--- src/rtl/tmds_decoder.sv ---
`timescale 1ns/1ps
// tmds_decoder
// Receive-side TMDS channel decoder. It takes one 10-bit symbol per pixclk from the
// per-channel deserializer. It recovers video data, control data and data-enable, and it
// aligns the symbol boundary using control tokens. While unaligned it asks the
// deserializer to slip one bit.
//
// Ports
//   pixclk   in   1   pixel clock, rising edge
//   rst_n    in   1   synchronous reset, active low
//   TMDS_in  in   10  received symbol, bit 9 is the encoder's inversion flag
//   VD       out  8   decoded video data
//   CD       out  2   decoded control data {vsync,hsync}
//   VDE      out  1   video data enable
//   locked   out  1   word alignment achieved
//   bitslip  out  1   one-cycle request to shift deserializer alignment by one bit
module tmds_decoder #(
  parameter int LOCK_COUNT     = 8,
  parameter int SEARCH_TIMEOUT = 2048,
  parameter int SLIP_HOLDOFF   = 16,
  parameter int LOSS_TIMEOUT   = 4096
) (
  input  logic       pixclk,
  input  logic       rst_n,
  input  logic [9:0] TMDS_in,
  output logic [7:0] VD,
  output logic [1:0] CD,
  output logic       VDE,
  output logic       locked,
  output logic       bitslip
);

  localparam int TOK_W  = $clog2(LOCK_COUNT + 1);
  localparam int IDLE_W = $clog2(SEARCH_TIMEOUT + 1);
  localparam int HOLD_W = $clog2(SLIP_HOLDOFF + 1);
  localparam int LOSS_W = $clog2(LOSS_TIMEOUT + 1);

  localparam logic [TOK_W-1:0]  TOK_LAST  = TOK_W'(LOCK_COUNT - 1);
  localparam logic [IDLE_W-1:0] IDLE_LAST = IDLE_W'(SEARCH_TIMEOUT - 1);
  localparam logic [HOLD_W-1:0] HOLD_LAST = HOLD_W'(SLIP_HOLDOFF - 1);
  localparam logic [LOSS_W-1:0] LOSS_LAST = LOSS_W'(LOSS_TIMEOUT - 1);

  typedef enum logic [1:0] {
    SEARCH  = 2'd0,
    HOLDOFF = 2'd1,
    LOCKED  = 2'd2
  } state_t;

  state_t            state;
  logic [TOK_W-1:0]  tok_cnt;
  logic [IDLE_W-1:0] idle_cnt;
  logic [HOLD_W-1:0] hold_cnt;
  logic [LOSS_W-1:0] loss_cnt;

  logic       is_token;
  logic [1:0] tok_cd;
  logic [7:0] q;
  logic [7:0] dec_vd;

  logic       s1_token;
  logic [1:0] s1_cd;
  logic [7:0] s1_vd;

  logic       lock_next;

  // Classify the incoming symbol and decode it as data in parallel. Tokens are an exact
  // 10-bit match only. The data path first undoes the optional inversion (bit 9). Then it
  // undoes the XOR/XNOR chain, which bit 8 selects.
  always_comb begin
    is_token = 1'b1;
    tok_cd   = 2'b00;
    q        = 8'h00;
    dec_vd   = 8'h00;
    case (TMDS_in)
      10'b1101010100: tok_cd = 2'b00;
      10'b0010101011: tok_cd = 2'b01;
      10'b0101010100: tok_cd = 2'b10;
      10'b1010101011: tok_cd = 2'b11;
      default:        is_token = 1'b0;
    endcase
    q         = TMDS_in[9] ? ~TMDS_in[7:0] : TMDS_in[7:0];
    dec_vd[0] = q[0];
    for (int i = 1; i < 8; i++) begin
      dec_vd[i] = TMDS_in[8] ? (q[i] ^ q[i-1]) : ~(q[i] ^ q[i-1]);
    end
  end

  // Stage 1: register the classification and the decoded data. Both the FSM and the
  // output stage work from these registered values, which keeps them in step.
  always_ff @(posedge pixclk) begin
    if (!rst_n) begin
      s1_token <= 1'b0;
      s1_cd    <= 2'b00;
      s1_vd    <= 8'h00;
    end else begin
      s1_token <= is_token;
      s1_cd    <= tok_cd;
      s1_vd    <= dec_vd;
    end
  end

  // Lock state that the coming edge will establish. The FSM and the output gate both use
  // this one signal. As a result, locked and the gated outputs always change on the same
  // edge. A token seen in LOCKED always keeps lock, so a token beats a coincident loss
  // timeout.
  always_comb begin
    lock_next = 1'b0;
    case (state)
      SEARCH:  lock_next = s1_token && (tok_cnt >= TOK_LAST);
      LOCKED:  lock_next = s1_token || (loss_cnt < LOSS_LAST);
      default: lock_next = 1'b0;
    endcase
  end

  // Word-alignment FSM. SEARCH counts consecutive tokens toward lock, and it counts idle
  // cycles toward a bitslip request. HOLDOFF gives the deserializer time to settle after
  // a slip. LOCKED watches for prolonged token absence. Every counter increment is
  // bounded by its terminal compare, so no counter can wrap. bitslip defaults low every
  // cycle, so it is only ever a single-cycle pulse. Reset also kills any pulse.
  always_ff @(posedge pixclk) begin
    if (!rst_n) begin
      state    <= SEARCH;
      tok_cnt  <= '0;
      idle_cnt <= '0;
      hold_cnt <= '0;
      loss_cnt <= '0;
      locked   <= 1'b0;
      bitslip  <= 1'b0;
    end else begin
      bitslip <= 1'b0;
      locked  <= lock_next;
      case (state)
        SEARCH: begin
          if (s1_token) begin
            idle_cnt <= '0;
            if (lock_next) begin
              state    <= LOCKED;
              tok_cnt  <= '0;
              loss_cnt <= '0;
            end else if (tok_cnt < TOK_LAST) begin
              tok_cnt <= tok_cnt + 1'b1;
            end
          end else begin
            tok_cnt <= '0;
            if (idle_cnt >= IDLE_LAST) begin
              bitslip  <= 1'b1;
              state    <= HOLDOFF;
              idle_cnt <= '0;
              hold_cnt <= '0;
            end else begin
              idle_cnt <= idle_cnt + 1'b1;
            end
          end
        end
        HOLDOFF: begin
          if (hold_cnt >= HOLD_LAST) begin
            state    <= SEARCH;
            hold_cnt <= '0;
            idle_cnt <= '0;
            tok_cnt  <= '0;
          end else begin
            hold_cnt <= hold_cnt + 1'b1;
          end
        end
        LOCKED: begin
          if (s1_token) begin
            loss_cnt <= '0;
          end else if (!lock_next) begin
            state    <= SEARCH;
            loss_cnt <= '0;
            tok_cnt  <= '0;
            idle_cnt <= '0;
          end else begin
            loss_cnt <= loss_cnt + 1'b1;
          end
        end
        default: begin
          state    <= SEARCH;
          tok_cnt  <= '0;
          idle_cnt <= '0;
          hold_cnt <= '0;
          loss_cnt <= '0;
        end
      endcase
    end
  end

  // Stage 2: output registers. Everything is forced to zero whenever the edge leaves us
  // unlocked. CD is only updated by tokens, so it holds across data periods.
  always_ff @(posedge pixclk) begin
    if (!rst_n) begin
      VD  <= 8'h00;
      CD  <= 2'b00;
      VDE <= 1'b0;
    end else if (!lock_next) begin
      VD  <= 8'h00;
      CD  <= 2'b00;
      VDE <= 1'b0;
    end else if (s1_token) begin
      VD  <= 8'h00;
      CD  <= s1_cd;
      VDE <= 1'b0;
    end else begin
      VD  <= s1_vd;
      VDE <= 1'b1;
    end
  end

endmodule

--- config.mk ---
export PLATFORM = asap7
export DESIGN_NAME = tmds_decoder
export DESIGN_NICKNAME = d
export VERILOG_FILES = /design/src/rtl/tmds_decoder.sv
export SDC_FILE = /design/constraint.sdc
export NUM_CORES = 1
export LEC_CHECK = 0
export ABC_AREA = 1
export BUFFER_PORTS_ARGS = -buffer_cell BUFx2_ASAP7_75t_R
export CAP_MARGIN = 15
export CORE_MARGIN = 1.5
export CORE_UTILIZATION = 63
export CORNER = BC
export CTS_CLUSTER_DIAMETER = 50
export DETAILED_ROUTE_END_ITERATION = 8
export PLACE_DENSITY = 0.84
export RECOVER_POWER = 50
export SLEW_MARGIN = 20
export SYNTH_ARGS = -nofsm -noshare
export SYNTH_HDL_FRONTEND = slang
export SYNTH_SLANG_ARGS = --single-unit
export TNS_END_PERCENT = 100
--- constraint.sdc ---
# times in ps, capacitances in fF
create_clock -name pixclk -period 640 [get_ports pixclk]
set_clock_uncertainty 20 [all_clocks]
set_input_delay 160 -clock pixclk [delete_from_list [all_inputs] [get_ports pixclk]]
set_output_delay 160 -clock pixclk [all_outputs]
set_load 0.5 [all_outputs]
Word-level counts from Yosys, hierarchy flattened. Index checks and enable logic that the tools add are counted.

Register bits: 60. Output and inout bits: 13. Word-level logic and storage cells: 112.

Bitwise operators: 20. Mux-type cells: 42. Add/sub/neg operators: 4. Reductions and logical operators: 12. $lt $le $gt $ge: 5. Equal/unequal tests: 16.

Operators by type and width (number): $mux W12 (5); $mux W13 (4); $pmux W13 S3 (1); $pmux W12 S3 (1); $mux W4 (6); $eq A10 B10 Y1 const B (2); $mux W5 (3); $pmux W5 S3 (1); $ne A2 B2 Y1 const B (7); $add A13 B1 Y13 const B (1); $lt A13 B12 Y1 const B (1); $add A12 B1 Y12 const B (1); $ge A12 B11 Y1 const B (1); $mux W2 (6); $not A1 Y1 (12); $pmux W2 S3 (2); $pmux W4 S3 (1); $eq A10 B8 Y1 const B (1); $eq A10 B9 Y1 const B (1); $mux W1 (10); $reduce_and A3 Y1 (3); $mux W8 (1); $not A8 Y8 (1); $xor A1 B1 Y1 (7); other kinds (18) (20).

Logic depth before layout (Yosys ltp). Gate-level depths: netlist of the first run.

Depth in word-level cells: 6. Gate-level depth with buffers: 9. Depth with buffers taken out: 8.

Worst setup path after synthesis of the first run. No wires, ideal clock.

Path type: input-to-reg. Start: input port TMDS_in[8]. End: register s1_vd[6]. Cell stages on the path: 5. Setup slack: 358.4 ps. Arrival time: 246.3 ps. Path buffers: 1. Path through: BUFx2 -> XOR2x2 -> INVx1 -> NAND2x1 -> AND3x1.

Cells in the longest elaborated chain, start to end: 1.

Ends and longest elaborated chain: start, declared (line 25) `input logic [9:0] TMDS_in,`; $mux W1 (line 84) `dec_vd[i] = TMDS_in[8] ? (q[i] ^ q[i-1]) : ~(q[i] ^ q[i-1]);`; end signal, assigned (line 98) `s1_vd <= dec_vd;`; end, declared (line 62) `logic [7:0] s1_vd;`.

No other way between the ends. A chain may end at the register's enable or synchronous reset.

Final worst setup path of the first run.
Start: register CD[1]. End: output port CD[1].

RTL lines: start, declared (line 27) `output logic [1:0] CD,`; start signal, assigned (line 193) `CD <= 2'b00;`; start signal, assigned (line 197) `CD <= 2'b00;`; start signal, assigned (line 201) `CD <= s1_cd;`.

No word-level cell between the ends.

==> results of run 1 <==
-- metrics by stage --
stage / worst slack [ps] / cells / power [µW]
floorplan: 358 / 344 / 156
global placement: 330 / 419 / 159
finish: 349 / 427 / 243
CTS: 348 / 427 / 244
detailed placement: 326 / 419 / 159
global route: 344 / 427 / 248
-- area by class of cell --
type                            instances  area [µm²]  share of cell area, %
Multi-Input combinational cell        213        23.3                   49.0
Sequential cell                        56        16.3                   34.3
Inverter                               65        3.02                   6.34
Timing Repair Buffer                   25        1.82                   3.83
Tap cell                               60        1.75                   3.68
Clock buffer                            7        1.04                   2.17
Clock inverter                          1       0.321                  0.674
-- flip-flops by register name (all words and copies together) (netlist names), 2 cells and up --
register and cells:
hold_cnt 4, VD 8, loss_cnt 12, s1_vd 8
tok_cnt 3, CD 2, idle_cnt 11, state 2
s1_cd 2
-- cells by family (layout without fill, tap and decap cells) --
family / after synthesis / after routing / synth area share, %
AND/OR/NAND/NOR: 135 / 135 / 32.0
buffers and inverters: 75 / 98 / 9.21
AO/OA/AOI/OAI: 65 / 65 / 16.8
flip-flops: 56 / 56 / 37.2
XOR/XNOR: 13 / 13 / 4.75
-- routing by layer --
metal  global-route usage, %  vias to the layer above  wire length, µm
M1                         -                     1102                -
M2                      13.5                     1364              237
M3                      12.9                       77              307
M4                      1.85                       23               38
M5                      1.65                        0               16
M6                         0                        0                0
M7                         0                        -                0
-- power breakdown --
part	switching, µW	internal [µW]	total (µW)
Sequential	1.67	134	136
Combinational	10.1	8.00	18.2
Clock	44.7	44.3	89.0
-- cell usage after synthesis --
cell      count
AOI211x1      3
NOR3x1        3
NAND3x2       1
INVx1        60
NAND3x1       9
BUFx6f        3
AOI21x1      25
AND2x2        8
OR4x1         2
XNOR2x2       1
AND3x2        1
OA21x2        7
AND3x1       10
XOR2x2       12
OR2x2         1
BUFx3         3
INVx6         2
INVx3         1
OAI21x1      20
NAND2x1      47
INVx2         2
NAND2x2       3
AND2x4        1
AND3x4        5
BUFx2         4
AO21x1       10
NOR2x1       38
AND4x1        1
DFFHQNx1     56
NOR2x2        5
-- worst max-delay path: cells and delay by family, from the launching register on --
family | cells | cell delay [ps]
buf+inv | 2 | 23
flops | 1 | 43
-- how the worst max path moves through the flow --
stage / cells past startpoint / from / endpoint / slack [ps]
floorplan: 5 / TMDS_in[8] / s1_vd[6] / 358
global placement: 5 / rst_n / CD[1] / 330
detailed placement: 5 / rst_n / CD[1] / 326
CTS: 2 / CD[1] / CD[1] / 348
global route: 2 / CD[1] / CD[1] / 344
finish: 2 / CD[1] / CD[1] / 349
==> results_dict.tcl, run 1 <==
set metrics [dict create \
    outcome "complete, no violations" \
    io_pins 25 \
    numPortBuffers 24 \
    cp.arrival_ps 111 \
    finalSetupViolations 0 \
    netlist_instances 344 \
    die_area_um2 129 \
    fin_crit_ps 291 \
    nNetsFinal 378 \
    crit_path_start_kind "flop" \
    grt_pass1_wl_um 1050 \
    final_common_cell "INVx1" \
    yosys.area.top_type_share_pct 37.2 \
    ys_types 30 \
    dp.final_hpwl_um 470 \
    final_area_um2 47.6 \
    die_w_um 11.3 \
    syn_avg_cell_area_um2 0.128 \
    clock_tree.buffer_depth 2 \
    fin_setup_tns_ps 0 \
    cts-root-buf "BUFx2" \
    syn_area_um2 43.9 \
    htreeDepth 2 \
    period_share_pct 45.4 \
    slowest_stage "DFFHQNx1" \
    critical_path.cell_chain "INVx1, BUFx2" \
    cts_tree "done" \
    cts_resized 0 \
    p_leak_uw 0.0284 \
    synth_area_leaders "DFFHQNx1 37%, NAND2x1 9.4%, NOR2x1 7.6%, AOI21x1 6.6%, INVx1 6.0%" \
    reg2reg_from "state[0]" \
    powerDensity_nw_per_um2 5100 \
    crit_type "reg2out" \
    gp_congestion 0.532 \
    max_slew_margin_pct 52.9 \
    cts_made_buffers 5 \
    critical_path_required_ps 460 \
    post_drt_wl_per_cell_um 1.40 \
    synth_seq_cells 56 \
    die_height_um 11.3 \
    grt_pass1_vias 2478 \
    worstSetupEndpointType "primary output" \
    antenna_cells 0 \
    postCtsSetupBuffers 0 \
    cap_violations 0 \
    syn-num-nets 356 \
    hp-class "reg2reg" \
    min_to "VD[2]" \
    first_pass_iters 2 \
    vias 2566 \
    grtUsageTotal_pct 6.17 \
    drv_slew 0 \
    ys_seq_area_share_pct 37.2 \
    vias_per_cell 6.01 \
    cts_hold_buf 0 \
    hold_path_depth 1 \
    placed_area_um2 46.5 \
    mostFrequentLayoutCells "62 x INVx1, 56 x DFFHQNx1, 49 x NAND2x1" \
    ir_drop_uv 1610 \
    drtIter0Drc 59 \
    fin_util_pct 70.7 \
    hold_viol_final 0 \
    fmax_ghz 3.44 \
    rsz0062_at_grt "false" \
    drc_errors 0 \
    clkSinkCount 56 \
    wl_um 598 \
    regToRegSetupSlack_ps 382 \
    antenna_left 0 \
    clk_latency_ps 45 \
    area_growth_syn_to_layout_pct 8.51 \
    worstHoldStart "s1_vd[2]" \
    yosys.area.top_type "DFFHQNx1" \
    worst_slew_pin_slew_ps 151 \
    timing.rr.end "loss_cnt[1]" \
    rows 30 \
    grt_start_max_net_pins 22 \
    r2r_cells 6 \
    initial_core_util_pct 65.1 \
    grt.overflow.total 0 \
    worstPathMaxFanout 2 \
    clk_pin_slew_ps 39 \
    layout-drive-gt1-share_pct 21.3 \
    max_stage_delay_ps 43 \
    fillCellCount 337 \
    timing.hold.ws_ps 10.7 \
    coreArea_um2 67.4 \
    yosysWarnings 1 \
]
Power figures use the tool's default switching activity.
==> run 2: changes to the inputs <==
--- a/config.mk
+++ b/config.mk
@@ -5,15 +5,15 @@
 export SDC_FILE = /design/constraint.sdc
 export NUM_CORES = 1
 export LEC_CHECK = 0
-export ABC_AREA = 1
+export ABC_AREA = 0
 export BUFFER_PORTS_ARGS = -buffer_cell BUFx2_ASAP7_75t_R
 export CAP_MARGIN = 15
 export CORE_MARGIN = 1.5
-export CORE_UTILIZATION = 63
+export CORE_UTILIZATION = 59
 export CORNER = BC
 export CTS_CLUSTER_DIAMETER = 50
 export DETAILED_ROUTE_END_ITERATION = 8
-export PLACE_DENSITY = 0.84
+export PLACE_DENSITY = 0.8
 export RECOVER_POWER = 50
 export SLEW_MARGIN = 20
 export SYNTH_ARGS = -nofsm -noshare
==> constraint.sdc (replaced) <==
# times in ps, capacitances in fF
create_clock -name pixclk -period 285 [get_ports pixclk]
set_clock_uncertainty 20 [all_clocks]
set_input_delay 71.25 -clock pixclk [delete_from_list [all_inputs] [get_ports pixclk]]
set_output_delay 71.25 -clock pixclk [all_outputs]
set_load 0.5 [all_outputs]
==> results_dict.tcl, run 2 <==
set metrics [dict create \
    m2_usage_pct 12.3 \
    r2r_cells 5 \
    final_common_cell "DFFHQNx1" \
    die_height_um 11.0 \
    io_pins 25 \
    yosys.area.top_type "DFFHQNx1" \
    regMostFlops "loss_cnt" \
    p_leak_uw 0.0267 \
    grt_pass1_vias 2252 \
    regToRegSetupSlack_ps 45 \
    first_pass_iters 2 \
    syn_area_um2 37.6 \
    worstSetupEndpointType "flop" \
    grt_pass1_wl_um 930 \
    synth_flop_cell "DFFHQNx1" \
    cts-root-buf "BUFx2" \
    finalSetupViolations 0 \
    vias_per_cell 6.50 \
    postCtsSetupBuffers 0 \
    nNetsFinal 322 \
    cts_tree "done" \
    ys_types 30 \
    yosysWarnings 1 \
    clock_tree.buffer_depth 2 \
    area_growth_syn_to_layout_pct 10.5 \
    mostFrequentLayoutCells "56 x DFFHQNx1, 45 x INVx1, 29 x BUFx2" \
    cap_violations 0 \
    synth_seq_cells 56 \
    syn_avg_cell_area_um2 0.132 \
    ir_drop_uv 5680 \
    grt.overflow.total 0 \
    worst_slew_pin_slew_ps 71.8 \
    drc_errors 0 \
    drtIter0Drc 73 \
    coreArea_um2 62.2 \
    cts_made_buffers 5 \
    numPortBuffers 24 \
    fin_crit_ps 240 \
    ys_seq_area_share_pct 43.4 \
    outcome "complete, no violations" \
    worstPathMaxFanout 11 \
    grtUsageTotal_pct 5.70 \
    netlist_instances 286 \
    die_w_um 11.0 \
    worstHoldStart "s1_vd[5]" \
    final_area_um2 41.6 \
    rsz0062_at_grt "false" \
    grtUsagem3_pct 11.6 \
    initial_core_util_pct 60.5 \
    placed_area_um2 40.4 \
    fmax_ghz 4.17 \
    antenna_cells 0 \
    clk_pin_slew_ps 41 \
    crit_path_start_kind "flop" \
    cts_resized 0 \
    syn-num-nets 298 \
    critical_path_required_ps 308 \
    synth_common_cells "56 x DFFHQNx1, 44 x INVx1, 24 x AND2x2" \
    clk_latency_ps 46 \
    gp_congestion 0.526 \
    antenna_left 0 \
    period_share_pct 84.2 \
    dp.final_hpwl_um 402 \
    yosys.area.top_type_share_pct 43.4 \
    hold_viol_final 0 \
    yosys.cell_count.top_type "DFFHQNx1" \
    timing.hold.ws_ps 13.0 \
    fin_setup_tns_ps 0 \
    min_to "VD[5]" \
    fin_util_pct 66.9 \
    layout-drive-gt1-share_pct 36.3 \
    hold_path_depth 1 \
    die_area_um2 121 \
    cts_hold_buf 0 \
    htreeDepth 2 \
    timing.rr.end "loss_cnt[8]" \
    synth_area_leaders "DFFHQNx1 43%, AND2x2 5.6%, INVx1 5.1%, OA21x2 4.1%, AO21x1 3.5%" \
    hp-class "reg2reg" \
    synthArstFlopShare_pct 0 \
    max_slew_margin_pct 77.5 \
    vias 2397 \
    grt_start_max_net_pins 26 \
    largest_register_ffs 12 \
    powerDensity_nw_per_um2 12900 \
    rows 29 \
    post_drt_wl_per_cell_um 1.50 \
    drv_slew 0 \
    cp.arrival_ps 263 \
    crit_type "reg2reg" \
    m4_usage_pct 1.74 \
    startpoint "state[0]" \
    clkSinkCount 56 \
    grt_busiest_layer "M2" \
    power.total_uw 534 \
    reg2reg_from "state[0]" \
    top_regs "loss_cnt x12, idle_cnt x11" \
    wl_um 552 \
]
[run 2: cell types whose count changed after synthesis, moves of 8 or more]
cell and delta:
NAND2x1 -38, NOR2x1 -29, AOI21x1 -21, AND2x2 +16, INVx1 -16, OAI21x1 -14, OR3x1 +13, OA211x2 +11
NAND3x1 -9, OA21x2 +8
[run 2: area by class of cell]
type,count,area [µm²]
Timing Repair Buffer,25,1.84
Inverter,45,1.97
Clock inverter,2,0.437
Multi-Input combinational cell,177,18.5
Fill cell,330,20.6
Tap cell,58,1.69
Sequential cell,56,16.3
Clock buffer,6,0.802
[run 2: how the worst max path moves through the flow]
stage                             end  slack, ps  cells past startpoint
after floorplan            tok_cnt[2]         69                      6
after global placement            VDE         53                      4
after detailed placement          VDE         50                      4
after CTS                 idle_cnt[3]         57                      5
after global routing      loss_cnt[8]         39                      5
final                     loss_cnt[8]         45                      5
[run 2: logic make-up after synthesis]
logic type,synth area share (%)
xor+xnor,6.40
buf+inv,7.33
flops,43.4
compound gates,19.0
simple gates,23.9
[run 2: per-layer routing]
metal	wire [µm]	vias up
M1	-	1009
M3	266	89
M2	232	1278
M7	0	-
M5	21	0
M4	31	21
M6	0	0
[run 2: power breakdown]
part / internal (µW) / total (µW) / switching, µW / leakage, µW
clock network: 79.5 / 185 / 106 / 0.000866
registers: 304 / 308 / 4.78 / 0.00919
logic: 24.4 / 40.7 / 16.4 / 0.0167
[run 2: through the flow]
step	cells	setup slack [ps]
floorplan	286	69.3
global placement	361	52.9
detailed placement	361	49.8
CTS	369	56.9
global route	369	39.1
finish	369	45.0
[run 2: worst max-delay path, stage by stage (launching register included)]
cell	delay [ps]
DFFHQNx1	58
INVx1	27
OR4x1	44
AO21x1	25
OA21x2	29
OA211x2	32
==> run 3: changes to the inputs <==
==> constraint.sdc (replaced) <==
# times in ps, capacitances in fF
create_clock -name pixclk -period 249 [get_ports pixclk]
set_clock_uncertainty 20 [all_clocks]
set_input_delay 62.25 -clock pixclk [delete_from_list [all_inputs] [get_ports pixclk]]
set_output_delay 62.25 -clock pixclk [all_outputs]
set_load 0.5 [all_outputs]
==> results_dict.tcl, run 3 (same netlist as run 2, synthesis figures left out) <==
set metrics [dict create \
    outcome "complete, no violations" \
    numPortBuffers 24 \
    grt_pass1_vias 2281 \
    area_growth_syn_to_layout_pct 11.9 \
    postCtsSetupBuffers 0 \
    drtIter0Drc 64 \
    regToRegSetupSlack_ps 21 \
    initial_core_util_pct 60.5 \
    clock_tree.buffer_depth 2 \
    worstHoldStart "TMDS_in[9]" \
    antenna_cells 0 \
    cts_tree "done" \
    final_area_um2 42.1 \
    reg2reg_from "loss_cnt[5]" \
    fin_util_pct 67.7 \
    crit_top_cell "OR4x1" \
    cts-root-buf "BUFx2" \
    final_common_cell "DFFHQNx1" \
    regMostFlops "loss_cnt" \
    min_to "s1_cd[1]" \
    coreArea_um2 62.2 \
    grt_start_max_net_pins 20 \
    finalSetupViolations 0 \
    mostFrequentLayoutCells "56 x DFFHQNx1, 44 x INVx1, 30 x BUFx2" \
    cp.arrival_ps 243 \
    p_leak_uw 0.0274 \
    critPathBufInv 0 \
    rsz0062_at_grt "false" \
    fmax_ghz 4.39 \
    grtUsageTotal_pct 5.74 \
    worstSetupEndpointType "flop" \
    critical_path.cell_chain "OR4x1, OR4x1, AO21x2, OAI21x1, OA211x2" \
    critical_path_required_ps 264 \
    period_share_pct 91.4 \
    post_drt_wl_per_cell_um 1.49 \
    gp_congestion 0.543 \
    fin_setup_tns_ps 0 \
    powerDensity_nw_per_um2 14600 \
    cts_hold_buf 0 \
    htreeDepth 2 \
    fin_crit_ps 228 \
    vias 2419 \
    top_regs "loss_cnt x12, idle_cnt x11" \
    post-place-ws_ps 25.1 \
    dp.final_hpwl_um 428 \
    wl_um 559 \
    clk_latency_ps 46 \
    die_area_um2 121 \
    r2r_cells 5 \
    die_w_um 11.0 \
    startpoint "loss_cnt[5]" \
    crit_path_start_kind "flop" \
    worst_slew_pin_slew_ps 69.0 \
    worstPathMaxFanout 16 \
    hold_viol_final 0 \
    layout_setup_ws_ps 21.4 \
    cts_made_buffers 5 \
    max_slew_margin_pct 78.4 \
    slowest_stage "DFFHQNx1" \
    antenna_left 0 \
    die_height_um 11.0 \
    placed_area_um2 40.9 \
    clk_pin_slew_ps 41 \
    cts_resized 0 \
    cap_violations 0 \
    timing.rr.end "idle_cnt[10]" \
    grt_pass1_wl_um 946 \
    crit_type "reg2reg" \
    largest_register_ffs 12 \
    fillCellCount 317 \
    io_pins 25 \
    drc_errors 0 \
    ir_drop_uv 4420 \
    max_stage_delay_ps 53 \
    nNetsFinal 328 \
    drv_slew 0 \
    hold_path_depth 3 \
    cp_top_family "simple AND/OR/NAND/NOR gates" \
    first_pass_iters 2 \
    rows 29 \
    clkSinkCount 56 \
    grt.overflow.total 0 \
    hp-class "in2reg" \
    vias_per_cell 6.45 \
    layout-drive-gt1-share_pct 37.9 \
]
run 3: changes by cell type in the layout (fill, tap and decap cells not counted), sizes merged:
cell,before,now
BUF,31,37
run 3: stage by stage:
stage | hold WS, ps | instances | total power (µW)
after floorplan | 12.7 | 286 | 404
after global placement | 12.9 | 367 | 413
after detailed placement | 13.1 | 367 | 413
after CTS | 13.3 | 375 | 615
after global routing | 12.2 | 375 | 626
final | 14.1 | 375 | 613
run 3: routing by layer:
metal | share of wire (%) | wire (µm) | global-route usage, % | vias to the layer above
M4 | 5.7 | 32 | 1.48 | 22
M2 | 41 | 231 | 12.8 | 1282
M5 | 4.7 | 26 | 2.31 | 0
M1 | - | - | - | 1021
M3 | 48 | 268 | 11.3 | 94
M7 | 0 | 0 | 0 | -
M6 | 0 | 0 | 0 | 0
run 3: where the power goes:
| part | total [µW] | internal (µW) | switching [µW] |
|---|---|---|---|
| Clock | 213 | 91.6 | 121 |
| Sequential | 352 | 347 | 4.74 |
| Combinational | 48.3 | 28.6 | 19.6 |
| Total | 613 | 468 | 146 |
run 3: layout make-up:
cell class                 instances  area, µm²  share of cell area [%]
multi-input combinational        177       18.5                    43.9
sequential                        56       16.3                    38.8
timing repair buffer              31       2.35                    5.58
inverter                          45       1.98                    4.71
tap                               58       1.69                    4.02
clock buffer                       6      0.802                    1.91
clock inverter                     2      0.452                    1.07
run 3: worst max-delay path by stage:
| stage | endpoint | cells past startpoint |
|---|---|---|
| 3_3_place_gp | tok_cnt[1] | 5 |
| 6_report | idle_cnt[10] | 5 |
| 5_1_grt | idle_cnt[10] | 5 |
| 4_1_cts | idle_cnt[10] | 5 |
| 3_5_place_dp | idle_cnt[1] | 5 |
| 2_1_floorplan | tok_cnt[2] | 6 |
run 3: worst min-delay path: stages:
cell     delay (ps)
BUFx2            13
NAND2x1          10
AOI21x1           8
